`config.mk`:
```
export PLATFORM = asap7
export DESIGN_NAME = fir_out_fifo
export DESIGN_NICKNAME = d
export VERILOG_FILES = /design/src/rtl/fir_pkg.sv /design/src/rtl/fir_fifo_ctrl.sv /design/src/rtl/fir_out_fifo.sv
export SDC_FILE = /design/constraint.sdc
export NUM_CORES = 1
export LEC_CHECK = 0
export BUFFER_PORTS_ARGS = -buffer_cell BUFx2_ASAP7_75t_R
export CAP_MARGIN = 0
export CORE_ASPECT_RATIO = 0.75
export CORE_MARGIN = 0.75
export CORE_UTILIZATION = 40
export CORNER = BC
export DETAILED_ROUTE_END_ITERATION = 8
export HOLD_SLACK_MARGIN = 15.0
export PLACE_DENSITY_LB_ADDON = 0.3
export SYNTH_ARGS = -nofsm -noshare
export SYNTH_HDL_FRONTEND = slang
export SYNTH_SLANG_ARGS = --single-unit
```
`constraint.sdc`:
```
# times in ps, capacitances in fF
create_clock -name clk -period 209 [get_ports clk]
set_input_delay 0 -clock clk [delete_from_list [all_inputs] [get_ports clk]]
set_output_delay 0 -clock clk [all_outputs]
set_load 1 [all_outputs]
```
`src/rtl/fir_pkg.sv`:
```
// Shared constants for the FIR datapath blocks: default word width, FIFO depth
// and a constant-evaluable ceil(log2) helper for pointer sizing.
package fir_pkg;

  localparam int unsigned FIR_WIDTH_DATA = 8;
  localparam int unsigned FIR_FIFO_DEPTH = 4;

  function automatic int unsigned fir_clog2(input int unsigned n);
    int unsigned r;
    r = 0;
    for (int unsigned i = 0; i < 32; i++) begin
      if ((32'd1 << i) < n) r = i + 1;
    end
    return r;
  endfunction

  localparam int unsigned FIR_FIFO_ADDR_W = fir_clog2(FIR_FIFO_DEPTH);

endpackage

```
`src/rtl/fir_fifo_ctrl.sv`:
```
// Pointer/occupancy control for the FIR output FIFO: qualifies push and pop,
// tracks count and the sticky overflow flag.
module fir_fifo_ctrl
  import fir_pkg::*;
#(
  parameter int unsigned DEPTH = FIR_FIFO_DEPTH
) (
  input  logic                           clk,
  input  logic                           reset,
  input  logic                           enable_i,
  input  logic                           out_ready_i,
  input  logic                           ovf_clear_i,
  output logic                           push_o,
  output logic [fir_clog2(DEPTH)-1:0]    wr_ptr_o,
  output logic [fir_clog2(DEPTH)-1:0]    rd_ptr_o,
  output logic [fir_clog2(DEPTH):0]      count_o,
  output logic                           out_valid_o,
  output logic                           overflow_o
);

  localparam int unsigned ADDR_W = fir_clog2(DEPTH);
  localparam int unsigned CNT_W  = ADDR_W + 1;

  logic [ADDR_W-1:0] wr_ptr_q, wr_ptr_d;
  logic [ADDR_W-1:0] rd_ptr_q, rd_ptr_d;
  logic [CNT_W-1:0]  count_q, count_d;
  logic              overflow_q, overflow_d;
  logic              full, pop, push, drop;

  // A full FIFO still accepts a write when the head leaves in the same cycle.
  assign full   = (count_q == CNT_W'(DEPTH));
  assign pop    = (count_q != '0) && out_ready_i;
  assign push   = enable_i && (!full || pop);
  assign drop   = enable_i && full && !pop;

  always_comb begin
    wr_ptr_d   = wr_ptr_q;
    rd_ptr_d   = rd_ptr_q;
    count_d    = count_q;
    overflow_d = overflow_q;
    if (push) wr_ptr_d = wr_ptr_q + ADDR_W'(1);
    if (pop)  rd_ptr_d = rd_ptr_q + ADDR_W'(1);
    if (push && !pop)      count_d = count_q + CNT_W'(1);
    else if (pop && !push) count_d = count_q - CNT_W'(1);
    // A dropped write outranks a simultaneous clear.
    if (drop)             overflow_d = 1'b1;
    else if (ovf_clear_i) overflow_d = 1'b0;
  end

  always_ff @(posedge clk or posedge reset) begin
    if (reset) begin
      wr_ptr_q   <= '0;
      rd_ptr_q   <= '0;
      count_q    <= '0;
      overflow_q <= 1'b0;
    end else begin
      wr_ptr_q   <= wr_ptr_d;
      rd_ptr_q   <= rd_ptr_d;
      count_q    <= count_d;
      overflow_q <= overflow_d;
    end
  end

  assign push_o      = push;
  assign wr_ptr_o    = wr_ptr_q;
  assign rd_ptr_o    = rd_ptr_q;
  assign count_o     = count_q;
  assign out_valid_o = (count_q != '0);
  assign overflow_o  = overflow_q;

endmodule

```
`src/rtl/fir_out_fifo.sv`:
```
// FIR output drain stage: small first-word-fall-through FIFO presenting filter
// results as a valid/ready stream, with a sticky overflow flag.
module fir_out_fifo
  import fir_pkg::*;
#(
  parameter int unsigned WIDTH_DATA = FIR_WIDTH_DATA,
  parameter int unsigned DEPTH      = FIR_FIFO_DEPTH
) (
  input  logic                        clk,
  input  logic                        reset,
  input  logic [WIDTH_DATA-1:0]       datain,
  input  logic                        enable,
  output logic [WIDTH_DATA-1:0]       dataout,
  output logic                        out_valid,
  input  logic                        out_ready,
  output logic [fir_clog2(DEPTH):0]   count,
  output logic                        overflow,
  input  logic                        ovf_clear
);

  localparam int unsigned ADDR_W = fir_clog2(DEPTH);

  logic [WIDTH_DATA-1:0] mem_q [DEPTH];
  logic [ADDR_W-1:0]     wr_ptr, rd_ptr;
  logic                  push;

  fir_fifo_ctrl #(
    .DEPTH (DEPTH)
  ) u_ctrl (
    .clk         (clk),
    .reset       (reset),
    .enable_i    (enable),
    .out_ready_i (out_ready),
    .ovf_clear_i (ovf_clear),
    .push_o      (push),
    .wr_ptr_o    (wr_ptr),
    .rd_ptr_o    (rd_ptr),
    .count_o     (count),
    .out_valid_o (out_valid),
    .overflow_o  (overflow)
  );

  // Storage is cleared on reset so dataout reads 0 before the first write.
  always_ff @(posedge clk or posedge reset) begin
    if (reset) begin
      for (int unsigned i = 0; i < DEPTH; i++) mem_q[i] <= '0;
    end else if (push) begin
      mem_q[wr_ptr] <= datain;
    end
  end

  assign dataout = mem_q[rd_ptr];

endmodule

```
==> impl_results.md, run 1 <==
* Warnings from Yosys at 1
* First-pass GRT wire length at 946 um
* Most common cell in the synthesized netlist: NAND2x1
* Primary FF master, synth: DFFASRHQNx1
* Placed cell count at 333
* WL M2 at 245 um
* Max Freq at around 5100 MHz
* Number of ports placed on the die boundary at 26
* Root Buffer Master: BUFx2
* Overall die height at 9.23 um
* Register-to-Register Path Depth at 5
* Crit path DAT at 195 ps
* Capture instance of the worst register-to-register path: mem_q[5]
* Beginning of the critical path: u_ctrl.rd_ptr_o[1]
* Cell taking the most area after synthesis: DFFASRHQNx1
* Data required time of the worst path at 209 ps
* Transition time at the pin with the least slew margin at 106 ps
* Die Area at ~110 um^2
* Number of buffers created by CTS at 5
* Final #Nets at 351
* Routed WL per cell at 1.46 um
* Post-CTS repair timing setup buffer count at 0
* Largest net degree at the start of global routing at about 40
* CORE AREA at 77.6 um^2
* Combinational Power Share at about 55%
* M3 routed wirelength at 269 um
* Layout Cell Area excl Fill at around 40 um^2
* Unique cell type count in the Yosys netlist at 26
* Post-Layout Cell Count at 392
* Leading cell types by total area after synthesis: DFFASRHQNx1 (48%), OA21x2 (13%), NAND2x1 (12%), AO21x1 (5.2%), OA211x2 (3.7%)
* Total number of placement rows at 28
* Areal power density over the cells at roughly 40000 mW/mm^2
* Final-report max-slew violation count at 0
* Final cell utilization of the core at 52.1%
* Asr flop ratio synth at between 90% and 100%
* Power share of the clock group at 7.1%
* Flop pwr share at 38.0%
* Max clock buf depth at 2
* Fraction of post-synthesis cell area in the top cell type by area at a little under half
* Worst ir drop on vdd at about 0.013 V
* Buf/Inv on CP at 2
* Final worst-path cycle share at 93.1%
* Cells along the critical path: BUFx3, NAND2x1, OA211x2, AO21x1, BUFx2
* Clock Sinks at 40
* Average footprint of a synthesized cell at 0.144 um^2
* Total overflow reported by the global router at 0
* Final critical path time including I/O delays and setup at between 150 and 200 ps
* Cell types with the highest counts after synthesis: NAND2x1 (44), OA21x2 (41), DFFASRHQNx1 (40), INVx1 (25), AO21x1 (19)
* Cell Area, Placed at about 36 um^2
* Setup slack on the worst flop-to-flop path at 22 ps
* Number of global-route vias before repair at 2035
* Flop and latch count out of synthesis at 40
* Clock slew seen by the registers of the worst setup and hold paths at roughly 24 ps
* Clock tree from TritonCTS: built
* Pleak at around 20 nW
* Ratio of routed vias to standard cells at slightly below 6
* Switching share of power at 36.0%
* Aggregate routed wire length at ~570 um
* Post-route ant nets at 0
* Global placer's final weighted congestion at around 0.59
* Worst hold path type: primary input to async pin
* Synth Cell Area at 31.9 um^2
* Hold Worst Slack at 20.5 ps
* Number of H-tree levels at 2
* Peak per-stage delay on the critical path at roughly 42 ps
* Post-synthesis instance total at about 220
* DRC Markers at 0
* Half-perimeter wire length of the detailed placement result at about 370 um
* Setup repair after global routing missed its margin: false
* Layout fillers at 433
* Final hold viol count at 0
* Largest fanout on the critical path at 33
* Port Buf Inserts at 25
* Critical path startpoint category: flop
* Sequential fraction of the synthesis area at 47.5%
* Antenna diode instance count at 0
* Cell family with the largest share of critical-path delay: buffers and inverters
* Worst-case headroom to the max-slew limit at approximately 67%
* Clock latency at the later pin of the worst-skew pair at 38 ps
* Detailed-router iteration count before antenna repair at 4
* Outcome: completed
* Psw at 0.000578 W
* Wire length on M4 at 46 um
* Resized cells post-CTS at 0
* Vias after detailed routing at 2326
* Area growth from synthesis to final layout at 26.6%
* Final setup violation count at 0
* DRC marker count from the first detailed-route iteration at between 50 and 60
* Fraction of layout instances using a drive strength above 1 at roughly 45%
* Slowest cell on crit path: DFFASRHQNx1
* Worst Path Class, Setup: flop to output pin
* Number of max-cap violations at 0
* Internal power component at 0.00103 W
* Width of the die at 11.8 um
* Starting density of the core at 41.1%
* Setup TNS at 0 ps
* Worst setup skew after layout at 3.49 ps
* Endpoint kind of the worst setup timing path: output pin
* Startpoint of the worst register-to-register path: u_ctrl.count_o[2]
* Aggregate global-route resource usage at slightly below 7%
## power groups by stage
stage	registers (W)	logic [W]	clock network, W
2_1_floorplan	0.000605	0.000717	0
3_3_place_gp	0.000620	0.000816	0
3_5_place_dp	0.000620	0.000823	0
4_1_cts	0.000611	0.000882	0.000117
5_1_grt	0.000621	0.000923	0.000126
6_report	0.000610	0.000880	0.000115
## routing by layer
| layer | track usage (%) | vias up | share of wire, % |
|---|---|---|---|
| M4 | 2.13 | 26 | 8.0 |
| M5 | 1.79 | 0 | 2.4 |
| M2 | 16.9 | 1278 | 43 |
| M1 | - | 919 | - |
| M6 | 0 | 0 | 0 |
| M7 | 0 | - | 0 |
| M3 | 12.5 | 103 | 47 |
## worst max-delay path by stage
| stage | end | slack (ps) | depth (start not counted) |
|---|---|---|---|
| 5_1_grt | dataout[2] | 6 | 5 |
| 6_report | dataout[0] | 15 | 5 |
| 2_1_floorplan | mem_q[0] | 42 | 6 |
| 3_3_place_gp | mem_q[8] | 35 | 4 |
| 3_5_place_dp | mem_q[25] | 32 | 3 |
| 4_1_cts | dataout[6] | 17 | 5 |
## registers in the layout, summed over array words and instances, names as in the netlist
name and count:
u_ctrl.rd_ptr_o 2, u_ctrl.overflow_o 1, u_ctrl.wr_ptr_o 2, u_ctrl.count_o 3, mem_q 32
## what timing repair did
| item | CTS | global route |
|---|---|---|
| hold buffers | 54 | 0 |
| endpoints found under the setup margin | 0 | 0 |
| hold endpoints to repair | 78 | 0 |
## worst min-delay path, cell delays in order
cell and delay, ps:
BUFx2 10, BUFx2 12, BUFx2 12, INVx1 4, BUFx2 11, BUFx3 36
## layout by cell type (no fill, tap or decap)
cell type / n
AND2x4: 1
AOI21x1: 1
OA211x2: 10
BUFx2: 84
BUFx3: 3
XNOR2x2: 3
AND2x2: 1
OR4x1: 1
AO32x1: 2
DFFASRHQNx1: 40
AO211x2: 2
AND3x1: 4
XOR2x2: 1
OR2x2: 3
AO21x1: 19
OA21x2: 41
TIEHIx1: 40
NAND2x1: 44
OAI21x1: 2
INVx2: 1
OR3x1: 5
NOR2x1: 1
NOR2x2: 1
INVx1: 25
NAND2x2: 1
## metrics by stage
| step | setup slack, ps | power [W] |
|---|---|---|
| floorplan | 41.6 | 0.00132 |
| global placement | 35.4 | 0.00144 |
| detailed placement | 31.9 | 0.00144 |
| CTS | 16.8 | 0.00161 |
| global route | 6.30 | 0.00167 |
| finish | 14.5 | 0.00160 |
## logic make-up after synthesis
| kind of cell | Yosys count | synth area share [%] |
|---|---|---|
| other | 1 | 0.137 |
| buffers and inverters | 38 | 7.45 |
| AND/OR/NAND/NOR | 62 | 17.6 |
| flip-flops | 40 | 47.5 |
| XOR/XNOR | 4 | 2.01 |
| AO/OA/AOI/OAI | 77 | 25.3 |
## cell type report
| class | instances | area (um^2) | area share (%) |
|---|---|---|---|
| multi-input combinational | 143 | 14.3 | 35.4 |
| clock buffer | 5 | 0.365 | 0.902 |
| tie | 40 | 1.75 | 4.33 |
| sequential | 40 | 15.2 | 37.5 |
| inverter | 26 | 1.15 | 2.85 |
| tap | 56 | 1.63 | 4.04 |
| timing repair buffer | 82 | 6.02 | 14.9 |
Note: power is estimated with default switching activity, not from simulation.
==> run 2, diff against run 1 <==
CELL_PAD_IN_SITES_DETAIL_PLACEMENT = 0   (was default)
CELL_PAD_IN_SITES_GLOBAL_PLACEMENT = 2   (was default)
SKIP_CTS_REPAIR_TIMING = 1   (was default)
==> impl_results.md, run 2 (same netlist as run 1, synthesis figures left out) <==
* Outcome: completed (unchanged)
* Largest fanout on the critical path at 33 (unchanged)
* Areal power density over the cells at 41500 mW/mm^2 (was 39700 mW/mm^2)
* Ratio of routed vias to standard cells at 6.00 (was 5.93)
* Max clock buf depth at 2 (unchanged)
* Clock tree from TritonCTS: built (unchanged)
* Internal power component at 0.00112 W (was 0.00103 W)
* Fraction of layout instances using a drive strength above 1 at 45.9% (was 45.2%)
* Data required time of the worst path at 209 ps (about the same)
* Cells along the critical path: BUFx3, NAND2x1, OA211x2, AO21x1, BUFx2 (unchanged)
* Slowest cell on crit path: DFFASRHQNx1 (unchanged)
* Wire length on M4 at 49 um (was 46 um)
* Overall die height at 9.23 um (unchanged)
* Final critical path time including I/O delays and setup at 200 ps (was 194 ps)
* Final-report max-slew violation count at 0 (unchanged)
* Crit path DAT at 200 ps (was 195 ps)
* Die Area at 109 um^2 (unchanged)
* Starting density of the core at 41.1% (unchanged)
* Worst ir drop on vdd at 0.0136 V (was 0.0135 V)
* WL M2 at 252 um (was 245 um)
* Vias after detailed routing at 2376 (was 2326)
* Routed WL per cell at 1.48 um (was 1.46 um)
* Root Buffer Master: BUFx2 (unchanged)
* Aggregate routed wire length at 586 um (was 574 um)
* Total number of placement rows at 28 (unchanged)
* Combinational Power Share at 51.8% (was 54.8%)
* Clock latency at the later pin of the worst-skew pair at 39 ps (was 38 ps)
* Number of buffers created by CTS at 5 (unchanged)
* Aggregate global-route resource usage at 6.41% (was 6.77%)
* Total overflow reported by the global router at 0 (unchanged)
* Flop pwr share at 35.7% (was 38.0%)
* Setup TNS at 0 ps (unchanged)
* Global placer's final weighted congestion at 0.558 (was 0.586)
* Worst setup skew after layout at 3.40 ps (was 3.49 ps)
* Final hold viol count at 0 (unchanged)
* Peak per-stage delay on the critical path at 42 ps (about the same)
* Worst Path Class, Setup: flop to output pin (unchanged)
* Clock Sinks at 40 (unchanged)
* Port Buf Inserts at 25 (unchanged)
* Most common cell after layout, fill and taps aside: BUFx2 (unchanged)
* Final worst-path cycle share at 95.5% (was 93.1%)
* Pleak at 20.3 nW (was 19.7 nW)
* Flip-flop count of the largest register after layout at 32 (unchanged)
* Endpoint kind of the worst setup timing path: output pin (unchanged)
* Number of H-tree levels at 2 (unchanged)
* M3 routed wirelength at 272 um (was 269 um)
* Number of ports placed on the die boundary at 26 (unchanged)
* Critical path startpoint category: flop (unchanged)
* Final #Nets at 352 (was 351)
* Setup repair after global routing missed its margin: false (unchanged)
* Post-route ant nets at 0 (unchanged)
* Register name with the most flops: mem_q (unchanged)
* Power share of the clock group at 12.5% (was 7.1%)
* Number of global-route vias before repair at 1882 (was 2035)
* Switching share of power at 34.5% (was 36.0%)
* Final setup violation count at 0 (unchanged)
* Clock slew seen by the registers of the worst setup and hold paths at 27 ps (was 24 ps)
* DRC marker count from the first detailed-route iteration at 67 (was 51)
* Psw at 0.000589 W (was 0.000578 W)
* Half-perimeter wire length of the detailed placement result at 370 um (was 367 um)
* Worst hold path type: primary input to async pin (unchanged)
* Number of max-cap violations at 0 (unchanged)
* Width of the die at 11.8 um (unchanged)
* Antenna diode instance count at 0 (unchanged)
* Top routing layer in use: M5 (unchanged)
* Max Freq at 5010 MHz (was 5140 MHz)
* Most frequent cells in the layout: BUFx2 (85), NAND2x1 (44), OA21x2 (41) (was BUFx2 (84), NAND2x1 (44), OA21x2 (41))
* Largest net degree at the start of global routing at 41 (unchanged)
* CORE AREA at 77.6 um^2 (unchanged)
* DRC Markers at 0 (unchanged)
* Hold Worst Slack at 15.5 ps (was 20.5 ps)
* First-pass GRT wire length at 878 um (was 946 um)
* Detailed-router iteration count before antenna repair at 2 (was 4)
* Area growth from synthesis to final layout at 28.9% (was 26.6%)
* Worst-case headroom to the max-slew limit at 66.9% (was 67.0%)
* Transition time at the pin with the least slew margin at 106 ps (about the same)
## run 2: per-layer routing
| metal | GRT usage, % | vias to the layer above |
|---|---|---|
| M1 | - | 924 |
| M2 | 16.7 | 1299 |
| M3 | 11.2 | 129 |
| M4 | 2.24 | 24 |
| M5 | 1.45 | 0 |
| M6 | 0 | 0 |
| M7 | 0 | - |
## run 2: final timing paths
path	start	to	slack [ps]	cells past startpoint
worst max-delay path	u_ctrl.rd_ptr_o[1]	dataout[6]	9	5
max in group asynchronous	reset	mem_q[23]	159	6
worst min register to register	mem_q[2]	mem_q[2]	49	2
worst min-delay path	reset	mem_q[2]	15	6
min in group clk	ovf_clear	u_ctrl.overflow_o	20	7
worst max register to register	u_ctrl.count_o[2]	mem_q[4]	19	5
## run 2: critical path, delay by kind of cell, from the launching register on
family	cells	cell delay, ps
buffers and inverters	2	47
DFF	1	42
and+or+nand+nor	1	10
AOI/OAI and AO/OA	2	45
## run 2: through the flow
step                      util [%]  power [W]  std cells  instance area [um^2]  worst slack (ps)
final                         53.0    0.00171        396                  41.1              9.45
after global routing          53.0    0.00178        396                  41.1              2.60
after CTS                     47.8    0.00165        341                  37.1              14.0
after detailed placement      46.5    0.00144        333                  36.1              31.1
after global placement        46.5    0.00144        333                  36.1              33.1
after floorplan                  -    0.00132        261                  33.6              41.6
## run 2: cell type report
class | instances | area, um^2
Fill cell | 430 | 36.5
Tie cell | 40 | 1.75
Timing Repair Buffer | 83 | 6.09
Clock buffer | 8 | 1.01
Sequential cell | 40 | 15.2
Multi-Input combinational cell | 143 | 14.3
Inverter | 26 | 1.15
Tap cell | 56 | 1.63
## run 2: power groups by stage
stage	logic, W	clock network [W]	registers (W)
2_1_floorplan	0.000717	0	0.000605
3_3_place_gp	0.000820	0	0.000622
3_5_place_dp	0.000824	0	0.000620
4_1_cts	0.000827	0.000217	0.000610
5_1_grt	0.000930	0.000225	0.000620
6_report	0.000883	0.000214	0.000610
==> run 3, diff against run 2 <==
clock period = 230 ps   (was 209 ps; I/O delays follow)
==> impl_results.md, run 3 (same netlist as run 1, synthesis figures left out) <==
* Width of the die at 11.8 um (unchanged)
* Clock Sinks at 40 (unchanged)
* Worst Path Class, Setup: flop to flop (was flop to output pin)
* Vias after detailed routing at 2355 (was 2376)
* Final setup violation count at 0 (unchanged)
* Flop pwr share at 37.2% (was 35.7%)
* Setup repair after global routing missed its margin: false (unchanged)
* Largest fanout on the critical path at 17 (was 33)
* Largest net degree at the start of global routing at 22 (was 41)
* Overall die height at 9.23 um (unchanged)
* Number of max-cap violations at 0 (unchanged)
* M3 routed wirelength at 278 um (was 272 um)
* Number of buffers created by CTS at 5 (unchanged)
* Clock tree from TritonCTS: built (unchanged)
* Final hold viol count at 0 (unchanged)
* Area growth from synthesis to final layout at 27.9% (was 28.9%)
* Aggregate routed wire length at 597 um (was 586 um)
* Endpoint kind of the worst setup timing path: flop (was output pin)
* Areal power density over the cells at 36700 mW/mm^2 (was 41500 mW/mm^2)
* Final-report max-slew violation count at 0 (unchanged)
* Starting density of the core at 41.1% (unchanged)
* Worst hold path type: primary input to async pin (unchanged)
* Number of H-tree levels at 2 (unchanged)
* Total number of placement rows at 28 (unchanged)
* Final critical path time including I/O delays and setup at between 150 and 200 ps
* Post-route ant nets at 0 (unchanged)
* Final cell utilization of the core at 52.6% (was 53.0%)
* Worst setup skew after layout at 2.99 ps (was 3.40 ps)
* Top routing layer in use: M5 (unchanged)
* Aggregate global-route resource usage at 6.82% (was 6.41%)
* Multi-input gate area at 14.3 um^2 (unchanged)
* Wire length on M4 at 41 um (was 49 um)
* Crit path DAT at 214 ps (was 200 ps)
* Global placer's final weighted congestion at 0.555 (was 0.558)
* Antenna diode instance count at 0 (unchanged)
* Placed cell count at 334 (was 333)
* Max clock buf depth at 2 (unchanged)
* Port Buf Inserts at 25 (unchanged)
* DRC Markers at 0 (unchanged)
* Register-to-Register Path Depth at 5 (unchanged)
* Psw at 0.000530 W (was 0.000589 W)
* Capture instance of the worst register-to-register path: mem_q[4] (unchanged)
* DRC marker count from the first detailed-route iteration at 37 (was 67)
* Clock latency at the later pin of the worst-skew pair at 38 ps (was 39 ps)
* Worst-case headroom to the max-slew limit at 54.7% (was 66.9%)
* Clock slew seen by the registers of the worst setup and hold paths at 25 ps (was 27 ps)
* Transition time at the pin with the least slew margin at 145 ps (was 106 ps)
* Max Freq at 5320 MHz
* Flip-flop count of the largest register after layout at 32 (unchanged)
* Fraction of layout instances using a drive strength above 1 at 45.7% (was 45.9%)
* Setup slack on the worst flop-to-flop path at 42 ps (was 19 ps)
* Buf/Inv on CP at 1 (was 2)
* Ratio of routed vias to standard cells at 5.96 (was 6.00)
* Cells along the critical path: AND2x4, AO211x2, NAND2x1, OA21x2, BUFx2 (was BUFx3, NAND2x1, OA211x2, AO21x1, BUFx2)
* Slowest cell on crit path: DFFASRHQNx1 (unchanged)
* Power Total at 0.00150 W (was 0.00171 W)
* Total overflow reported by the global router at 0 (unchanged)
* Half-perimeter wire length of the detailed placement result at 395 um (was 370 um)
* Data required time of the worst path at 256 ps (was 209 ps)
* Detailed-router iteration count before antenna repair at 3 (was 2)
* Power share of the clock group at 9.4% (was 12.5%)
* Outcome: completed (unchanged)
* Hold Worst Slack at 17.1 ps (was 15.5 ps)
* Final worst-path cycle share at 81.7%
* Internal power component at 0.000967 W (was 0.00112 W)
* Post-Layout Cell Count at 395 (was 396)
* Register name with the most flops: mem_q (unchanged)
* Endpoint of the worst setup timing path: mem_q[4] (was dataout[6])
* CORE AREA at 77.6 um^2 (unchanged)
* Combinational Power Share at 53.4% (was 51.8%)
* Critical path depth at 5 (unchanged)
* Cell family with the largest share of critical-path delay: flip-flops (was buffers and inverters)
* Routed WL per cell at 1.51 um (was 1.48 um)
* Number of global-route vias before repair at 2009 (was 1882)
* Startpoint of the worst register-to-register path: u_ctrl.count_o[1] (was u_ctrl.count_o[2])
* Critical path startpoint category: flop (unchanged)
* Register Area at 15.2 um^2 (unchanged)
* Beginning of the critical path: u_ctrl.count_o[1] (was u_ctrl.rd_ptr_o[1])
* Final #Nets at 351 (was 352)
* Most common cell after layout, fill and taps aside: BUFx2 (unchanged)
* Die Area at 109 um^2 (unchanged)
* Worst ir drop on vdd at 0.0121 V (was 0.0136 V)
* Number of ports placed on the die boundary at 26 (unchanged)
* Peak per-stage delay on the critical path at 62 ps (was 42 ps)
* Root Buffer Master: BUFx2 (unchanged)
* Switching share of power at 35.4% (was 34.5%)
* Pleak at 20.0 nW (was 20.3 nW)
* Setup TNS at 0 ps (unchanged)
* First-pass GRT wire length at 937 um (was 878 um)
* Layout fillers at 445 (was 430)
* Most frequent cells in the layout: BUFx2 (85), NAND2x1 (44), OA21x2 (41) (unchanged)
* WL M2 at 261 um (was 252 um)
-- run 3: changes by cell type in the layout (fill, tap and decap cells not counted), sizes merged --
cell / before / now
BUF: 91 / 90
-- run 3: per-stage QoR --
step / setup slack (ps) / cell area (um^2)
2_1_floorplan: 62.6 / 33.6
3_3_place_gp: 53.4 / 36.2
3_5_place_dp: 49.8 / 36.2
4_1_cts: 45.8 / 36.9
5_1_grt: 34.3 / 40.8
6_report: 42.2 / 40.8
-- run 3: worst reg2reg max path: stages, from the launching register on --
cell	delay (ps)
DFFASRHQNx1	62
AND2x4	26
AO211x2	39
NAND2x1	19
OA21x2	17
BUFx2	13
-- run 3: how the worst min path moves through the flow --
stage	endpoint	from	cells past startpoint	slack, ps
6_report	mem_q[2]	reset	4	17
4_1_cts	u_ctrl.overflow_o	ovf_clear	3	-27
2_1_floorplan	mem_q[10]	datain[2]	1	5
3_3_place_gp	u_ctrl.overflow_o	ovf_clear	3	17
3_5_place_dp	u_ctrl.overflow_o	ovf_clear	3	18
5_1_grt	mem_q[2]	reset	4	18
-- run 3: metal layers --
layer | GRT usage (%) | vias up
M1 | - | 922
M2 | 17.1 | 1321
M3 | 12.6 | 90
M4 | 2.02 | 22
M5 | 1.83 | 0
M6 | 0 | 0
M7 | 0 | -
-- run 3: final cells by class --
cell class	count	area share (%)
sequential	40	37.2
multi-input combinational	143	35.1
timing repair buffer	82	14.9
tie	40	4.29
tap	56	4.00
inverter	26	2.82
clock buffer	8	1.68
-- run 3: power groups by stage --
stage	registers (W)	logic, W	clock network (W)
final	0.000556	0.000800	0.000141
after floorplan	0.000550	0.000652	0
after CTS	0.000557	0.000755	0.000144
after global placement	0.000566	0.000748	0
after global routing	0.000566	0.000845	0.000151
after detailed placement	0.000565	0.000752	0
